[config.mk]
export PLATFORM = asap7
export DESIGN_NAME = mem_port_arbiter_flat
export DESIGN_NICKNAME = d
export VERILOG_FILES = /design/src/rtl/mem_port_arbiter_if.sv /design/src/rtl/mem_port_arbiter.sv /design/src/flat_wrapper.sv
export SDC_FILE = /design/constraint.sdc
export NUM_CORES = 1
export LEC_CHECK = 0
export ABC_AREA = 1
export BUFFER_PORTS_ARGS = -buffer_cell BUFx2_ASAP7_75t_R
export CORE_MARGIN = 1
export CORE_UTILIZATION = 40
export CORNER = WC
export CTS_BUF_LIST = BUFx2_ASAP7_75t_R BUFx4_ASAP7_75t_R BUFx8_ASAP7_75t_R
export DETAILED_ROUTE_END_ITERATION = 16
export PLACE_DENSITY = 0.7
export SETUP_SLACK_MARGIN = 5.0
export SYNTH_ARGS = -nofsm -noshare
export SYNTH_HDL_FRONTEND = slang
export SYNTH_SLANG_ARGS = --single-unit
[constraint.sdc]
# times in ps, capacitances in fF
create_clock -name ref_clk -period 340 [get_ports ref_clk]
set_clock_uncertainty 10 [all_clocks]
set_input_delay 0 -clock ref_clk [delete_from_list [all_inputs] [get_ports ref_clk]]
set_output_delay 0 -clock ref_clk [all_outputs]
set_load 0.5 [all_outputs]
[src/rtl/mem_port_arbiter_if.sv]
// Purpose: bundles the IF requester, DM requester and memory-side signals of mem_port_arbiter.
// Latency: none; wires only.
// Backpressure: requesters hold *_req until their *_ready pulse; the arbiter never accepts early.
//
// Ports (signals):
//   IF  : if_req, if_addr -> arbiter; if_rdata, if_ready <- arbiter
//   DM  : dm_req, dm_we, dm_addr, dm_wdata -> arbiter; dm_rdata, dm_ready <- arbiter
//   MEM : mem_we, mem_addr, mem_wdata <- arbiter; mem_rdata -> arbiter
//   busy: arbiter is in an access (BUSY or RESP)
// Modports: master = requesters + memory (the environment), slave = arbiter.
interface mem_port_arbiter_if #(
    parameter int ADDR_W = 32
);
    logic              if_req;
    logic [ADDR_W-1:0] if_addr;
    logic [31:0]       if_rdata;
    logic              if_ready;

    logic              dm_req;
    logic              dm_we;
    logic [ADDR_W-1:0] dm_addr;
    logic [31:0]       dm_wdata;
    logic [31:0]       dm_rdata;
    logic              dm_ready;

    logic              mem_we;
    logic [ADDR_W-1:0] mem_addr;
    logic [31:0]       mem_wdata;
    logic [31:0]       mem_rdata;

    logic              busy;

    modport master (
        output if_req, if_addr,
        output dm_req, dm_we, dm_addr, dm_wdata,
        output mem_rdata,
        input  if_rdata, if_ready,
        input  dm_rdata, dm_ready,
        input  mem_we, mem_addr, mem_wdata,
        input  busy
    );

    modport slave (
        input  if_req, if_addr,
        input  dm_req, dm_we, dm_addr, dm_wdata,
        input  mem_rdata,
        output if_rdata, if_ready,
        output dm_rdata, dm_ready,
        output mem_we, mem_addr, mem_wdata,
        output busy
    );
endinterface

[src/rtl/mem_port_arbiter.sv]
// Purpose: shares one single-port word memory between the IF and DM ports, DM priority, IF starvation bounded.
// Latency: grant edge -> ready pulse after MEM_LATENCY+1 edges; each access occupies MEM_LATENCY+2 cycles.
// Backpressure: requests are level and held until ready; requests arriving in BUSY/RESP wait for IDLE.
//
// Ports:
//   ref_clk : rising-edge clock
//   rst     : synchronous active-high reset; abandons any access in flight without a ready pulse
//   bus     : mem_port_arbiter_if.slave (IF/DM request side and memory side, see interface)
// Parameters: MEM_LATENCY (1..8), STARVE_LIMIT (max DM grants in a row while IF waits), ADDR_W.
module mem_port_arbiter #(
    parameter int MEM_LATENCY  = 1,
    parameter int STARVE_LIMIT = 4,
    parameter int ADDR_W       = 32
) (
    input  logic              ref_clk,
    input  logic              rst,
    mem_port_arbiter_if.slave bus
);

    localparam int CNT_W    = (MEM_LATENCY > 1) ? $clog2(MEM_LATENCY) : 1;
    localparam int STREAK_W = (STARVE_LIMIT > 0) ? $clog2(STARVE_LIMIT + 1) : 1;

    localparam logic [CNT_W-1:0]    LAT_LOAD   = CNT_W'(MEM_LATENCY - 1);
    localparam logic [STREAK_W-1:0] STREAK_MAX = STREAK_W'(STARVE_LIMIT);

    typedef enum logic [1:0] {
        IDLE = 2'd0,
        BUSY = 2'd1,
        RESP = 2'd2
    } state_t;

    typedef enum logic {
        OWN_IF = 1'b0,
        OWN_DM = 1'b1
    } owner_t;

    state_t              state,    stateNxt;
    owner_t              owner,    ownerNxt;
    logic [CNT_W-1:0]    latCnt,   latCntNxt;
    logic [STREAK_W-1:0] dmStreak, dmStreakNxt;
    logic                memWe,    memWeNxt;
    logic [ADDR_W-1:0]   memAddr,  memAddrNxt;
    logic [31:0]         memWdata, memWdataNxt;
    logic [31:0]         ifRdata,  ifRdataNxt;
    logic [31:0]         dmRdata,  dmRdataNxt;
    logic                ifReady,  ifReadyNxt;
    logic                dmReady,  dmReadyNxt;
    logic                busyReg,  busyNxt;
    logic                grantIf;

    // Next-state and next-output logic. Every output is a register, so this
    // block only computes the values loaded at the coming edge.
    always_comb begin
        stateNxt    = state;
        ownerNxt    = owner;
        latCntNxt   = latCnt;
        dmStreakNxt = dmStreak;
        memWeNxt    = 1'b0;          // write strobe lasts only the first BUSY cycle
        memAddrNxt  = memAddr;
        memWdataNxt = memWdata;
        ifRdataNxt  = ifRdata;
        dmRdataNxt  = dmRdata;
        ifReadyNxt  = 1'b0;          // ready is a single-cycle pulse
        dmReadyNxt  = 1'b0;
        busyNxt     = busyReg;
        grantIf     = 1'b0;

        case (state)
            IDLE: begin
                // IF wins only when DM is idle or DM has used up its streak
                // while IF was waiting.
                grantIf = bus.if_req && (!bus.dm_req || (dmStreak == STREAK_MAX));
                if (bus.if_req || bus.dm_req) begin
                    stateNxt  = BUSY;
                    busyNxt   = 1'b1;
                    latCntNxt = LAT_LOAD;
                    if (grantIf) begin
                        ownerNxt    = OWN_IF;
                        memAddrNxt  = bus.if_addr;
                        memWdataNxt = '0;
                        memWeNxt    = 1'b0;
                        dmStreakNxt = '0;
                    end else begin
                        ownerNxt    = OWN_DM;
                        memAddrNxt  = bus.dm_addr;
                        memWdataNxt = bus.dm_wdata;
                        memWeNxt    = bus.dm_we;
                        if (bus.if_req) begin
                            if (dmStreak != STREAK_MAX) begin
                                dmStreakNxt = dmStreak + 1'b1;
                            end
                        end else begin
                            dmStreakNxt = '0;
                        end
                    end
                end
            end

            BUSY: begin
                if (latCnt != '0) begin
                    latCntNxt = latCnt - 1'b1;
                end else begin
                    // Stores capture too; the value is meaningless but harmless.
                    stateNxt = RESP;
                    if (owner == OWN_IF) begin
                        ifRdataNxt = bus.mem_rdata;
                        ifReadyNxt = 1'b1;
                    end else begin
                        dmRdataNxt = bus.mem_rdata;
                        dmReadyNxt = 1'b1;
                    end
                end
            end

            RESP: begin
                // Requests are ignored here; the requester drops req this cycle.
                stateNxt = IDLE;
                busyNxt  = 1'b0;
            end

            default: begin
                stateNxt = IDLE;
                busyNxt  = 1'b0;
            end
        endcase
    end

    always_ff @(posedge ref_clk) begin
        if (rst) begin
            state    <= IDLE;
            owner    <= OWN_IF;
            latCnt   <= '0;
            dmStreak <= '0;
            memWe    <= 1'b0;
            memAddr  <= '0;
            memWdata <= '0;
            ifRdata  <= '0;
            dmRdata  <= '0;
            ifReady  <= 1'b0;
            dmReady  <= 1'b0;
            busyReg  <= 1'b0;
        end else begin
            state    <= stateNxt;
            owner    <= ownerNxt;
            latCnt   <= latCntNxt;
            dmStreak <= dmStreakNxt;
            memWe    <= memWeNxt;
            memAddr  <= memAddrNxt;
            memWdata <= memWdataNxt;
            ifRdata  <= ifRdataNxt;
            dmRdata  <= dmRdataNxt;
            ifReady  <= ifReadyNxt;
            dmReady  <= dmReadyNxt;
            busyReg  <= busyNxt;
        end
    end

    assign bus.mem_we    = memWe;
    assign bus.mem_addr  = memAddr;
    assign bus.mem_wdata = memWdata;
    assign bus.if_rdata  = ifRdata;
    assign bus.if_ready  = ifReady;
    assign bus.dm_rdata  = dmRdata;
    assign bus.dm_ready  = dmReady;
    assign bus.busy      = busyReg;

endmodule
[src/flat_wrapper.sv]
// flat-port wrapper written by rule: the top's interface ports become plain ports
module mem_port_arbiter_flat 
#(
    parameter int MEM_LATENCY  = 1,
    parameter int STARVE_LIMIT = 4,
    parameter int ADDR_W       = 32
)
  (ref_clk, rst, bus_if_req, bus_if_addr, bus_dm_req, bus_dm_we, bus_dm_addr, bus_dm_wdata, bus_mem_rdata, bus_if_rdata, bus_if_ready, bus_dm_rdata, bus_dm_ready, bus_mem_we, bus_mem_addr, bus_mem_wdata, bus_busy);
  mem_port_arbiter_if #(.ADDR_W(ADDR_W)) bus_i ();
  input  logic ref_clk;
  input  logic rst;
  input wire logic [$bits(bus_i.if_req)-1:0] bus_if_req;
  input wire logic [$bits(bus_i.if_addr)-1:0] bus_if_addr;
  input wire logic [$bits(bus_i.dm_req)-1:0] bus_dm_req;
  input wire logic [$bits(bus_i.dm_we)-1:0] bus_dm_we;
  input wire logic [$bits(bus_i.dm_addr)-1:0] bus_dm_addr;
  input wire logic [$bits(bus_i.dm_wdata)-1:0] bus_dm_wdata;
  input wire logic [$bits(bus_i.mem_rdata)-1:0] bus_mem_rdata;
  output wire logic [$bits(bus_i.if_rdata)-1:0] bus_if_rdata;
  output wire logic [$bits(bus_i.if_ready)-1:0] bus_if_ready;
  output wire logic [$bits(bus_i.dm_rdata)-1:0] bus_dm_rdata;
  output wire logic [$bits(bus_i.dm_ready)-1:0] bus_dm_ready;
  output wire logic [$bits(bus_i.mem_we)-1:0] bus_mem_we;
  output wire logic [$bits(bus_i.mem_addr)-1:0] bus_mem_addr;
  output wire logic [$bits(bus_i.mem_wdata)-1:0] bus_mem_wdata;
  output wire logic [$bits(bus_i.busy)-1:0] bus_busy;
  assign bus_i.if_req = bus_if_req;
  assign bus_i.if_addr = bus_if_addr;
  assign bus_i.dm_req = bus_dm_req;
  assign bus_i.dm_we = bus_dm_we;
  assign bus_i.dm_addr = bus_dm_addr;
  assign bus_i.dm_wdata = bus_dm_wdata;
  assign bus_i.mem_rdata = bus_mem_rdata;
  assign bus_if_rdata = bus_i.if_rdata;
  assign bus_if_ready = bus_i.if_ready;
  assign bus_dm_rdata = bus_i.dm_rdata;
  assign bus_dm_ready = bus_i.dm_ready;
  assign bus_mem_we = bus_i.mem_we;
  assign bus_mem_addr = bus_i.mem_addr;
  assign bus_mem_wdata = bus_i.mem_wdata;
  assign bus_busy = bus_i.busy;
  mem_port_arbiter #(.MEM_LATENCY(MEM_LATENCY), .STARVE_LIMIT(STARVE_LIMIT), .ADDR_W(ADDR_W)) u_core (.ref_clk(ref_clk), .rst(rst), .bus(bus_i));
endmodule
Yosys cells after proc, flatten, opt, wreduce, memory -nomap -nowiden
Index checks and enable logic that the tools add are counted.
{"block": "word_totals", "ff_bits": 139, "elab_cells": 56, "input_bits": 133, "out_inout_bits": 132}
{"block": "classes", "eq_ne": 6, "reduce_logical": 15, "bitwise": 5, "add_sub_neg": 2, "mux": 16}
{"cell": "32-bit two-way mux", "n": 2}
{"cell": "3-bit two-way mux", "n": 3}
{"cell": "3-bit AND reduction", "n": 3}
{"cell": "2-bit AND reduction", "n": 4}
{"cell": "1-bit two-way mux", "n": 6}
{"cell": "1-bit NOT", "n": 5}
{"cell": "2-bit two-way mux", "n": 2}
{"cell": "1-bit one-hot mux with 2 select lines", "n": 2}
{"cell": "2-bit one-hot mux with 2 select lines", "n": 1}
{"cell": "4-bit OR reduction", "n": 1}
{"cell": "3-bit by 1-bit adder with 3-bit output (second input constant)", "n": 1}
{"cell": "3-bit equality test (second input constant)", "n": 1}
{"cell": "3-bit by 1-bit != test with 1-bit output (second input constant)", "n": 1}
{"cell": "3-bit != test (second input constant)", "n": 1}
{"cell": "3-bit OR reduction", "n": 1}
{"cell": "2-bit by 1-bit equality test with 1-bit output (second input constant)", "n": 1}
{"cell": "2-bit logical NOT", "n": 1}
{"cell": "1-bit logical OR", "n": 2}
{"cell": "2-bit by 1-bit != test with 1-bit output (second input constant)", "n": 1}
{"cell": "2-bit != test (second input constant)", "n": 1}
{"cell": "2-bit nonzero test", "n": 1}
{"cell": "1-bit logical AND", "n": 1}
{"cell": "1-bit logical NOT", "n": 1}
{"cell": "1-bit subtractor (second input constant)", "n": 1}

Logic depth before layout (Yosys ltp)
Gate-level depths: netlist of the first run.
{"block": "logic_depth", "word_depth": 5, "ltp_mapped": 8, "ltp_nobuf": 5}

Least setup slack after synthesis of the first run
No wires, ideal clock.
{"block": "synth_path", "path_type": "register to register", "startpoint": "register u_core.dmStreak[0]", "endpoint": "register u_core.memAddr[13] (netlist: u_core.bus.mem_addr[13])", "setup_time_ps": 30.0, "setup_slack_ps": -19.2, "required_time_ps": 300.0, "n_path_buf": 2, "arrival_ps": 319.2, "synth_period_minus_slack_ps": 359.2, "path_stages_with_launch": 8, "cell_sequence": "DFFHQNx1 > BUFx4f > NAND2x1 > OAI21x1 > NAND2x2 > BUFx4f > NAND2x1 > AOI21x1"}
{"block": "synth_via", "elab_chain_cells": 4}
{"item": "start: declaration", "line_no": "mem_port_arbiter.sv:40", "source": "logic [STREAK_W-1:0] dmStreak, dmStreakNxt;"}
{"item": "start signal: assignment", "line_no": "mem_port_arbiter.sv:146", "source": "dmStreak <= dmStreakNxt;"}
{"item": "3-bit equality test", "line_no": "mem_port_arbiter.sv:72", "source": "grantIf = bus.if_req && (!bus.dm_req || (dmStreak == STREAK_MAX));"}
{"item": "1-bit logical OR", "line_no": "mem_port_arbiter.sv:72"}
{"item": "1-bit logical AND", "line_no": "mem_port_arbiter.sv:72"}
{"item": "32-bit two-way mux", "line_no": "mem_port_arbiter.sv:77", "source": "if (grantIf) begin"}
{"item": "end signal: assignment", "line_no": "mem_port_arbiter.sv:148", "source": "memAddr <= memAddrNxt;"}
{"item": "end: declaration", "line_no": "mem_port_arbiter.sv:42", "source": "logic [ADDR_W-1:0] memAddr, memAddrNxt;"}
No other way between the ends.
A chain may end at the register's enable or synchronous reset.

Final worst setup path of the first run
{"block": "layout_path", "startpoint": "register u_core.dmStreak[1]", "endpoint": "register u_core.memAddr[20] (netlist: u_core.bus.mem_addr[20])"}
Same word-level chain as after synthesis.

==> impl_metrics.env, run 1 <==
export IMPL_run_status="completed"
export IMPL_clk_latency_ps=114
export IMPL_depth_of_the_cts_h_tree=4
export IMPL_number_of_drc_markers_in_iteration_0=141
export IMPL_critPathArrivalTime_ps=419
export IMPL_track_usage=0.0971
export IMPL_report_final_setup_viol=0
export IMPL_worst_setup_path_start_kind="register"
export IMPL_place_gp_congestion=0.538
export IMPL_design_final_nets=1735
export IMPL_max_transition_margin=0.225
export IMPL_endpoint_kind_of_the_worst_setup_timing_path="register"
export IMPL_clk_root_buffer_cell="BUFx4"
export IMPL_post_route_worst_setup_slack_ps=3.57
export IMPL_final_min_period_over_clock_period=0.989
export IMPL_pwr_share_clk=0.300
export IMPL_antenna_diode_count=0
export IMPL_drt_pre_antenna_iters=4
export IMPL_detail_route_wl_per_cell_um=1.92
export IMPL_crit_type="reg -> reg"
export IMPL_switching_pwr_uw=330
export IMPL_syn_nets=945
export IMPL_via_count_of_the_first_global_routing_pass=8500
export IMPL_io_buffer_count=264
export IMPL_design_area_um2=167
export IMPL_proportion_of_layout_cells_with_a_drive_suffix_above_1=0.542
export IMPL_grt_pass1_wl_um=4060
export IMPL_switching_share=0.302
export IMPL_timing_worst_slew_pin_value_ps=248
export IMPL_reg2reg_slack_ps=4
export IMPL_timing_critical_path_fanout_max=19
export IMPL_cts_tree="done"
export IMPL_routed_via_density=5.97
export IMPL_starting_utilization_of_the_core_area=0.405
export IMPL_timing_critical_path_required_ps=422
export IMPL_synth_cell_area_um2=100
export IMPL_power_sequential_fraction=0.400
export IMPL_cap_viol_max_count=0
export IMPL_fin_setup_tns_ps=0
export IMPL_synthToLayoutAreaGrowth_pct=66.6
export IMPL_critPathSlowestCell="DFFHQNx1"
export IMPL_p_comb_frac=0.300
export IMPL_dieWidth_um=17.8
export IMPL_drt_wl_total_um=3320
export IMPL_hold_depth=8
export IMPL_post_synth_inst_count=812
export IMPL_drc=0
export IMPL_grt_overflow_total=0
export IMPL_static_power_due_to_leakage_uw=1.97
export IMPL_rsz_0062_raised_after_global_routing="yes"
export IMPL_area_of_the_core_region_um2=247
export IMPL_hold_viol_final=0
export IMPL_pin_count=265
export IMPL_seq_area_frac_synth=0.403
export IMPL_die_area_um2=317
export IMPL_dp_final_hpwl_um=1680
export IMPL_pwr_density_cell_nw_per_um2=6550
export IMPL_num_vias=10341
export IMPL_asyncSetResetFlopFracSynth=0
export IMPL_yosysUniqueCellTypes=21
export IMPL_cts_buffers=17
export IMPL_synth_seq_cells=138
export IMPL_synthesis_area_per_instance_um2=0.123
export IMPL_slowest_delay_ps=85
export IMPL_num_rows=58
export IMPL_clockBufferDepth=2
export IMPL_synth_yosys_warnings=1
export IMPL_grt_max_degree=55
export IMPL_timing_final_max_slew_violations=0
export IMPL_ff2ff_path_depth=6
export IMPL_drtAntennaViolNets=0
export IMPL_cts_clk_slew_worst_paths_ps=25
export IMPL_synth_top_flop_cell="DFFHQNx1"
export IMPL_place_worst_setup_slack_ps=-1.85
export IMPL_fmax_ghz=2.97
export IMPL_period_needed_ps=336
export IMPL_holdCritPathClass="in -> reg"
export IMPL_cts_sink_count=138
export IMPL_vdd_ir_drop_max_uv=3030
export IMPL_hold_worst_slack_ps=3.59
export IMPL_placed_area_um2=122
export IMPL_die_h_um=17.8
export IMPL_critPathMostFrequentCell="AOI21x1"
export IMPL_p_total_uw=1090
export IMPL_internal_power_uw=760
export IMPL_critical_path_cell_chain="BUFx2 > NAND3x1 > AOI21x1 > BUFx6f > AOI21x1 > AOI21x1"
## sequential cells by signal (all words and copies together) (netlist names), 2 cells and up
name	flops
u_core.state	2
u_core.bus.mem_addr	32
u_core.bus.mem_wdata	32
u_core.bus.if_rdata	32
u_core.dmStreak	3
u_core.bus.dm_rdata	32
## placed cells by master, fill, tap and decap left out
master    netlist  routed
BUFx2          36     789
INVx1         201     200
DFFHQNx1      138     138
AOI21x1       132     132
NAND2x1       102      99
NOR2x1         68      67
AOI211x1       63      63
AO21x1         34      34
BUFx8           0      19
BUFx6f          4      15
BUFx3          13      13
BUFx4f          3       5
BUFx12f         0       5
NAND2x2         1       4
INVx4           0       4
INVx6           0       4
INVx5           0       3
AND2x2          3       3
AND3x1          5       3
INVx2           1       2
AND3x4          0       2
OAI21x1         2       2
XOR2x2          2       2
NOR2x2          0       1
NAND3x1         1       1
XNOR2x2         1       1
OR3x1           1       1
OA21x2          1       1
BUFx4           0       1
BUFx5           0       1
## final timing paths
check	startpoint	endpoint
min reg2reg	u_core.bus.mem_addr[28]	u_core.bus.mem_addr[28]
min	bus_dm_wdata[0]	u_core.bus.mem_wdata[0]
max	u_core.dmStreak[1]	u_core.bus.mem_addr[20]
max reg2reg	u_core.dmStreak[1]	u_core.bus.mem_addr[20]
## critical path, delay by kind of cell, from the launching register on
kind                   cells  cell delay (ps)
AOI/OAI and AO/OA          3               91
DFF                        1               85
and+or+nand+nor            1               20
buffers and inverters      2              102
## Yosys cell counts (2+ instances only)
cell type  number  area [µm²]
DFFHQNx1      138        40.2
XOR2x2          2       0.321
BUFx3          13        1.14
BUFx2          36        2.62
AO21x1         34        2.97
BUFx4f          3       0.350
AND3x1          5       0.437
AOI21x1       132        15.4
OAI21x1         2       0.233
NOR2x1         68        5.95
BUFx6f          4       0.583
NAND2x1       102        8.92
AOI211x1       63        11.0
AND2x2          3       0.262
INVx1         201        8.79
## per-stage QoR
step | std cells | util
finish | 1731 | 0.674
global route | 1731 | 0.674
CTS | 1450 | 0.587
detailed placement | 1173 | 0.494
global placement | 1173 | 0.494
floorplan | 812 | -
## cells by family (layout without fill, tap and decap cells)
| logic type | count (synthesis) | in the layout | share of synthesized area |
|---|---|---|---|
| buffers and inverters | 258 | 1061 | 0.136 |
| AOI/OAI and AO/OA | 232 | 232 | 0.297 |
| and+or+nand+nor | 181 | 181 | 0.160 |
| DFF | 138 | 138 | 0.403 |
| xor gates and xnor gates | 3 | 3 | 0.00481 |
## metal layers
metal	wire, µm	GRT usage	vias to the layer above
M2	1010	0.200	5310
M5	248	0.0371	4
M7	4	0	-
M6	0	0	2
M4	261	0.0337	251
M1	-	-	4071
M3	1790	0.202	703
## area by class of cell
class | instances | area, µm²
Clock inverter | 11 | 1.08
Timing Repair Buffer | 827 | 62.8
Clock buffer | 21 | 3.50
Sequential cell | 138 | 40.2
Multi-Input combinational cell | 416 | 46.6
Fill cell | 1041 | 80.4
Tap cell | 116 | 3.38
Inverter | 202 | 8.91
## power by group through the flow
stage                     Combinational [µW]  Sequential, µW  Clock (µW)
after global placement                   229             449           0
after global routing                     342             438         343
after CTS                                270             436         331
after floorplan                          157             448           0
final                                    327             437         327
after detailed placement                 230             449           0
## what timing repair did
| item | in CTS | in global routing |
|---|---|---|
| gates cloned | 3 | 0 |
| setup endpoints to repair | 57 | 79 |
| pin swaps | 0 | 6 |
| hold endpoints to repair | 138 | 67 |
| hold buffers | 242 | 274 |
| resized for setup | 14 | 21 |
| setup buffers | 0 | 7 |
No activity file was read; power rests on OpenSTA's default activity.
==> inputs of run 2 (changes only) <==
--- a/config.mk
+++ b/config.mk
@@ -6,7 +6,7 @@
 export NUM_CORES = 1
 export LEC_CHECK = 0
 export ABC_AREA = 1
-export BUFFER_PORTS_ARGS = -buffer_cell BUFx2_ASAP7_75t_R
+export BUFFER_PORTS_ARGS = -buffer_cell BUFx4_ASAP7_75t_R
 export CORE_MARGIN = 1
 export CORE_UTILIZATION = 40
 export CORNER = WC
==> run 2 against run 1 <==
Sequential power barely moved. First-iteration DRC count fell by 33%. Largest cell class unchanged. Core utilization rose by 2.1 points. Non-clock buffer count fell by 38. Cell count fell by 2.2%. Clock power fell by 1%. Combinational power rose by 6.1%. Critical path depth fell by 1.
==> impl_metrics.env, run 2 (same netlist as run 1, synthesis figures left out) <==
export IMPL_critPathSlowestCell="DFFHQNx1"
export IMPL_die_area_um2=317
export IMPL_pin_count=265
export IMPL_hold_worst_slack_ps=3.14
export IMPL_track_usage=0.0969
export IMPL_critical_path_cell_chain="BUFx2 > AND3x2 > BUFx12f > NOR2x1 > AOI211x1"
export IMPL_cts_buffers=17
export IMPL_finish_cell_count_without_fillers=1693
export IMPL_slowest_delay_ps=92
export IMPL_dieWidth_um=17.8
export IMPL_place_worst_setup_slack_ps=4.01
export IMPL_drt_wl_total_um=3080
export IMPL_clockBufferDepth=2
export IMPL_hold_viol_final=0
export IMPL_place_gp_congestion=0.537
export IMPL_cts_sink_count=138
export IMPL_io_buffer_count=264
export IMPL_cts_clk_slew_worst_paths_ps=27
export IMPL_rsz_0062_raised_after_global_routing="yes"
export IMPL_mostFrequentLayoutCells="BUFx2, BUFx4, INVx1"
export IMPL_grt_pass1_wl_um=4020
export IMPL_drt_pre_antenna_iters=2
export IMPL_area_of_the_core_region_um2=247
export IMPL_starting_utilization_of_the_core_area=0.405
export IMPL_post_route_util=0.696
export IMPL_fillerInstances=1033
export IMPL_timing_critical_path_fanout_max=22
export IMPL_post_place_cells=1171
export IMPL_static_power_due_to_leakage_uw=2.21
export IMPL_routed_via_density=5.83
export IMPL_cts_tree="done"
export IMPL_clk_latency_ps=115
export IMPL_final_min_period_over_clock_period=0.988
export IMPL_critPathArrivalTime_ps=409
export IMPL_die_h_um=17.8
export IMPL_dp_final_hpwl_um=1710
export IMPL_timing_critical_path_required_ps=413
export IMPL_holdCritPathClass="in -> reg"
export IMPL_post_route_worst_setup_slack_ps=3.93
export IMPL_ff2ff_path_depth=5
export IMPL_detail_route_wl_per_cell_um=1.82
export IMPL_depth_of_the_cts_h_tree=4
export IMPL_max_transition_margin=0.284
export IMPL_number_of_drc_markers_in_iteration_0=94
export IMPL_run_status="completed"
export IMPL_synthToLayoutAreaGrowth_pct=71.8
export IMPL_crit_type="reg -> reg"
export IMPL_drtAntennaViolNets=0
export IMPL_endpoint_kind_of_the_worst_setup_timing_path="register"
export IMPL_clk_root_buffer_cell="BUFx4"
export IMPL_grt_overflow_total=0
export IMPL_period_needed_ps=336
export IMPL_via_count_of_the_first_global_routing_pass=8375
export IMPL_pwr_density_cell_nw_per_um2=6440
export IMPL_design_final_nets=1697
export IMPL_layout_cells_most_common="BUFx2"
export IMPL_timing_worst_slew_pin_value_ps=229
export IMPL_drc=0
export IMPL_hold_depth=6
export IMPL_report_final_setup_viol=0
export IMPL_antenna_diode_count=0
export IMPL_proportion_of_layout_cells_with_a_drive_suffix_above_1=0.529
export IMPL_grt_max_degree=35
export IMPL_fmax_ghz=2.98
export IMPL_num_rows=58
export IMPL_vdd_ir_drop_max_uv=3280
export IMPL_timing_final_max_slew_violations=0
export IMPL_cap_viol_max_count=0
export IMPL_worst_setup_path_start_kind="register"
export IMPL_num_vias=9878
==> run 2: changes by cell type in the layout (fill, tap and decap cells not counted), sizes merged <==
cell and delta:
BUF -41, CKINVDC +4, INV -1
==> run 2: timing repair <==
action / 4_1_cts / 5_1_grt
gates resized for setup: 7 / 18
hold buffers: 241 / 247
setup buffers: 0 / 2
setup endpoints to repair: 67 / 129
pin swaps: 1 / 1
hold endpoints to repair: 138 / 60
==> run 2: per-layer routing <==
metal  wire length, µm  vias up  GRT usage
M7                   4        -          0
M6                   0        2          0
M5                 149        2     0.0331
M4                 223      195     0.0345
M3                1680      568      0.202
M2                1020     5116      0.203
M1                   -     3995          -
==> run 2: per-stage QoR <==
stage | TNS (ps) | total power, µW | area, µm²
final | 0 | 1110 | 172
after global routing | -82.7 | 1140 | 172
after CTS | 0 | 1060 | 153
after detailed placement | 0 | 710 | 130
after global placement | 0 | 709 | 130
after floorplan | -419 | 605 | 100
==> run 2: critical path: cells and delay by family, from the launching register on <==
kind	cells	cell delay [ps]
DFF	1	91
AOI/OAI and AO/OA	1	24
buffers and inverters	2	81
and+or+nand+nor	2	88
==> run 2: power breakdown <==
part / switching [µW] / leakage, µW / internal [µW]
clock network: 167 / 0.0803 / 156
logic: 155 / 1.76 / 191
registers: 11.6 / 0.374 / 424
total: 333 / 2.21 / 771
==> run 2: path summary, 6_finish.rpt <==
check,from,to,slack (ps)
worst max-delay path,u_core.state[1],u_core.bus.if_rdata[15],4
worst min-delay path,bus_dm_addr[21],u_core.bus.mem_addr[21],3
worst max register to register,u_core.state[1],u_core.bus.if_rdata[15],4
worst min register to register,u_core.bus.mem_addr[1],u_core.bus.mem_addr[1],88
==> run 2: layout make-up <==
| type | instances | area, µm² | area share |
|---|---|---|---|
| multi-input cells | 416 | 46.4 | 0.270 |
| inverters | 202 | 8.89 | 0.0518 |
| clock buffers | 18 | 3.08 | 0.0179 |
| repair buffers | 789 | 67.6 | 0.393 |
| flip-flops and latches | 138 | 40.2 | 0.234 |
| clock inverters | 14 | 2.20 | 0.0128 |
| well taps | 116 | 3.38 | 0.0197 |
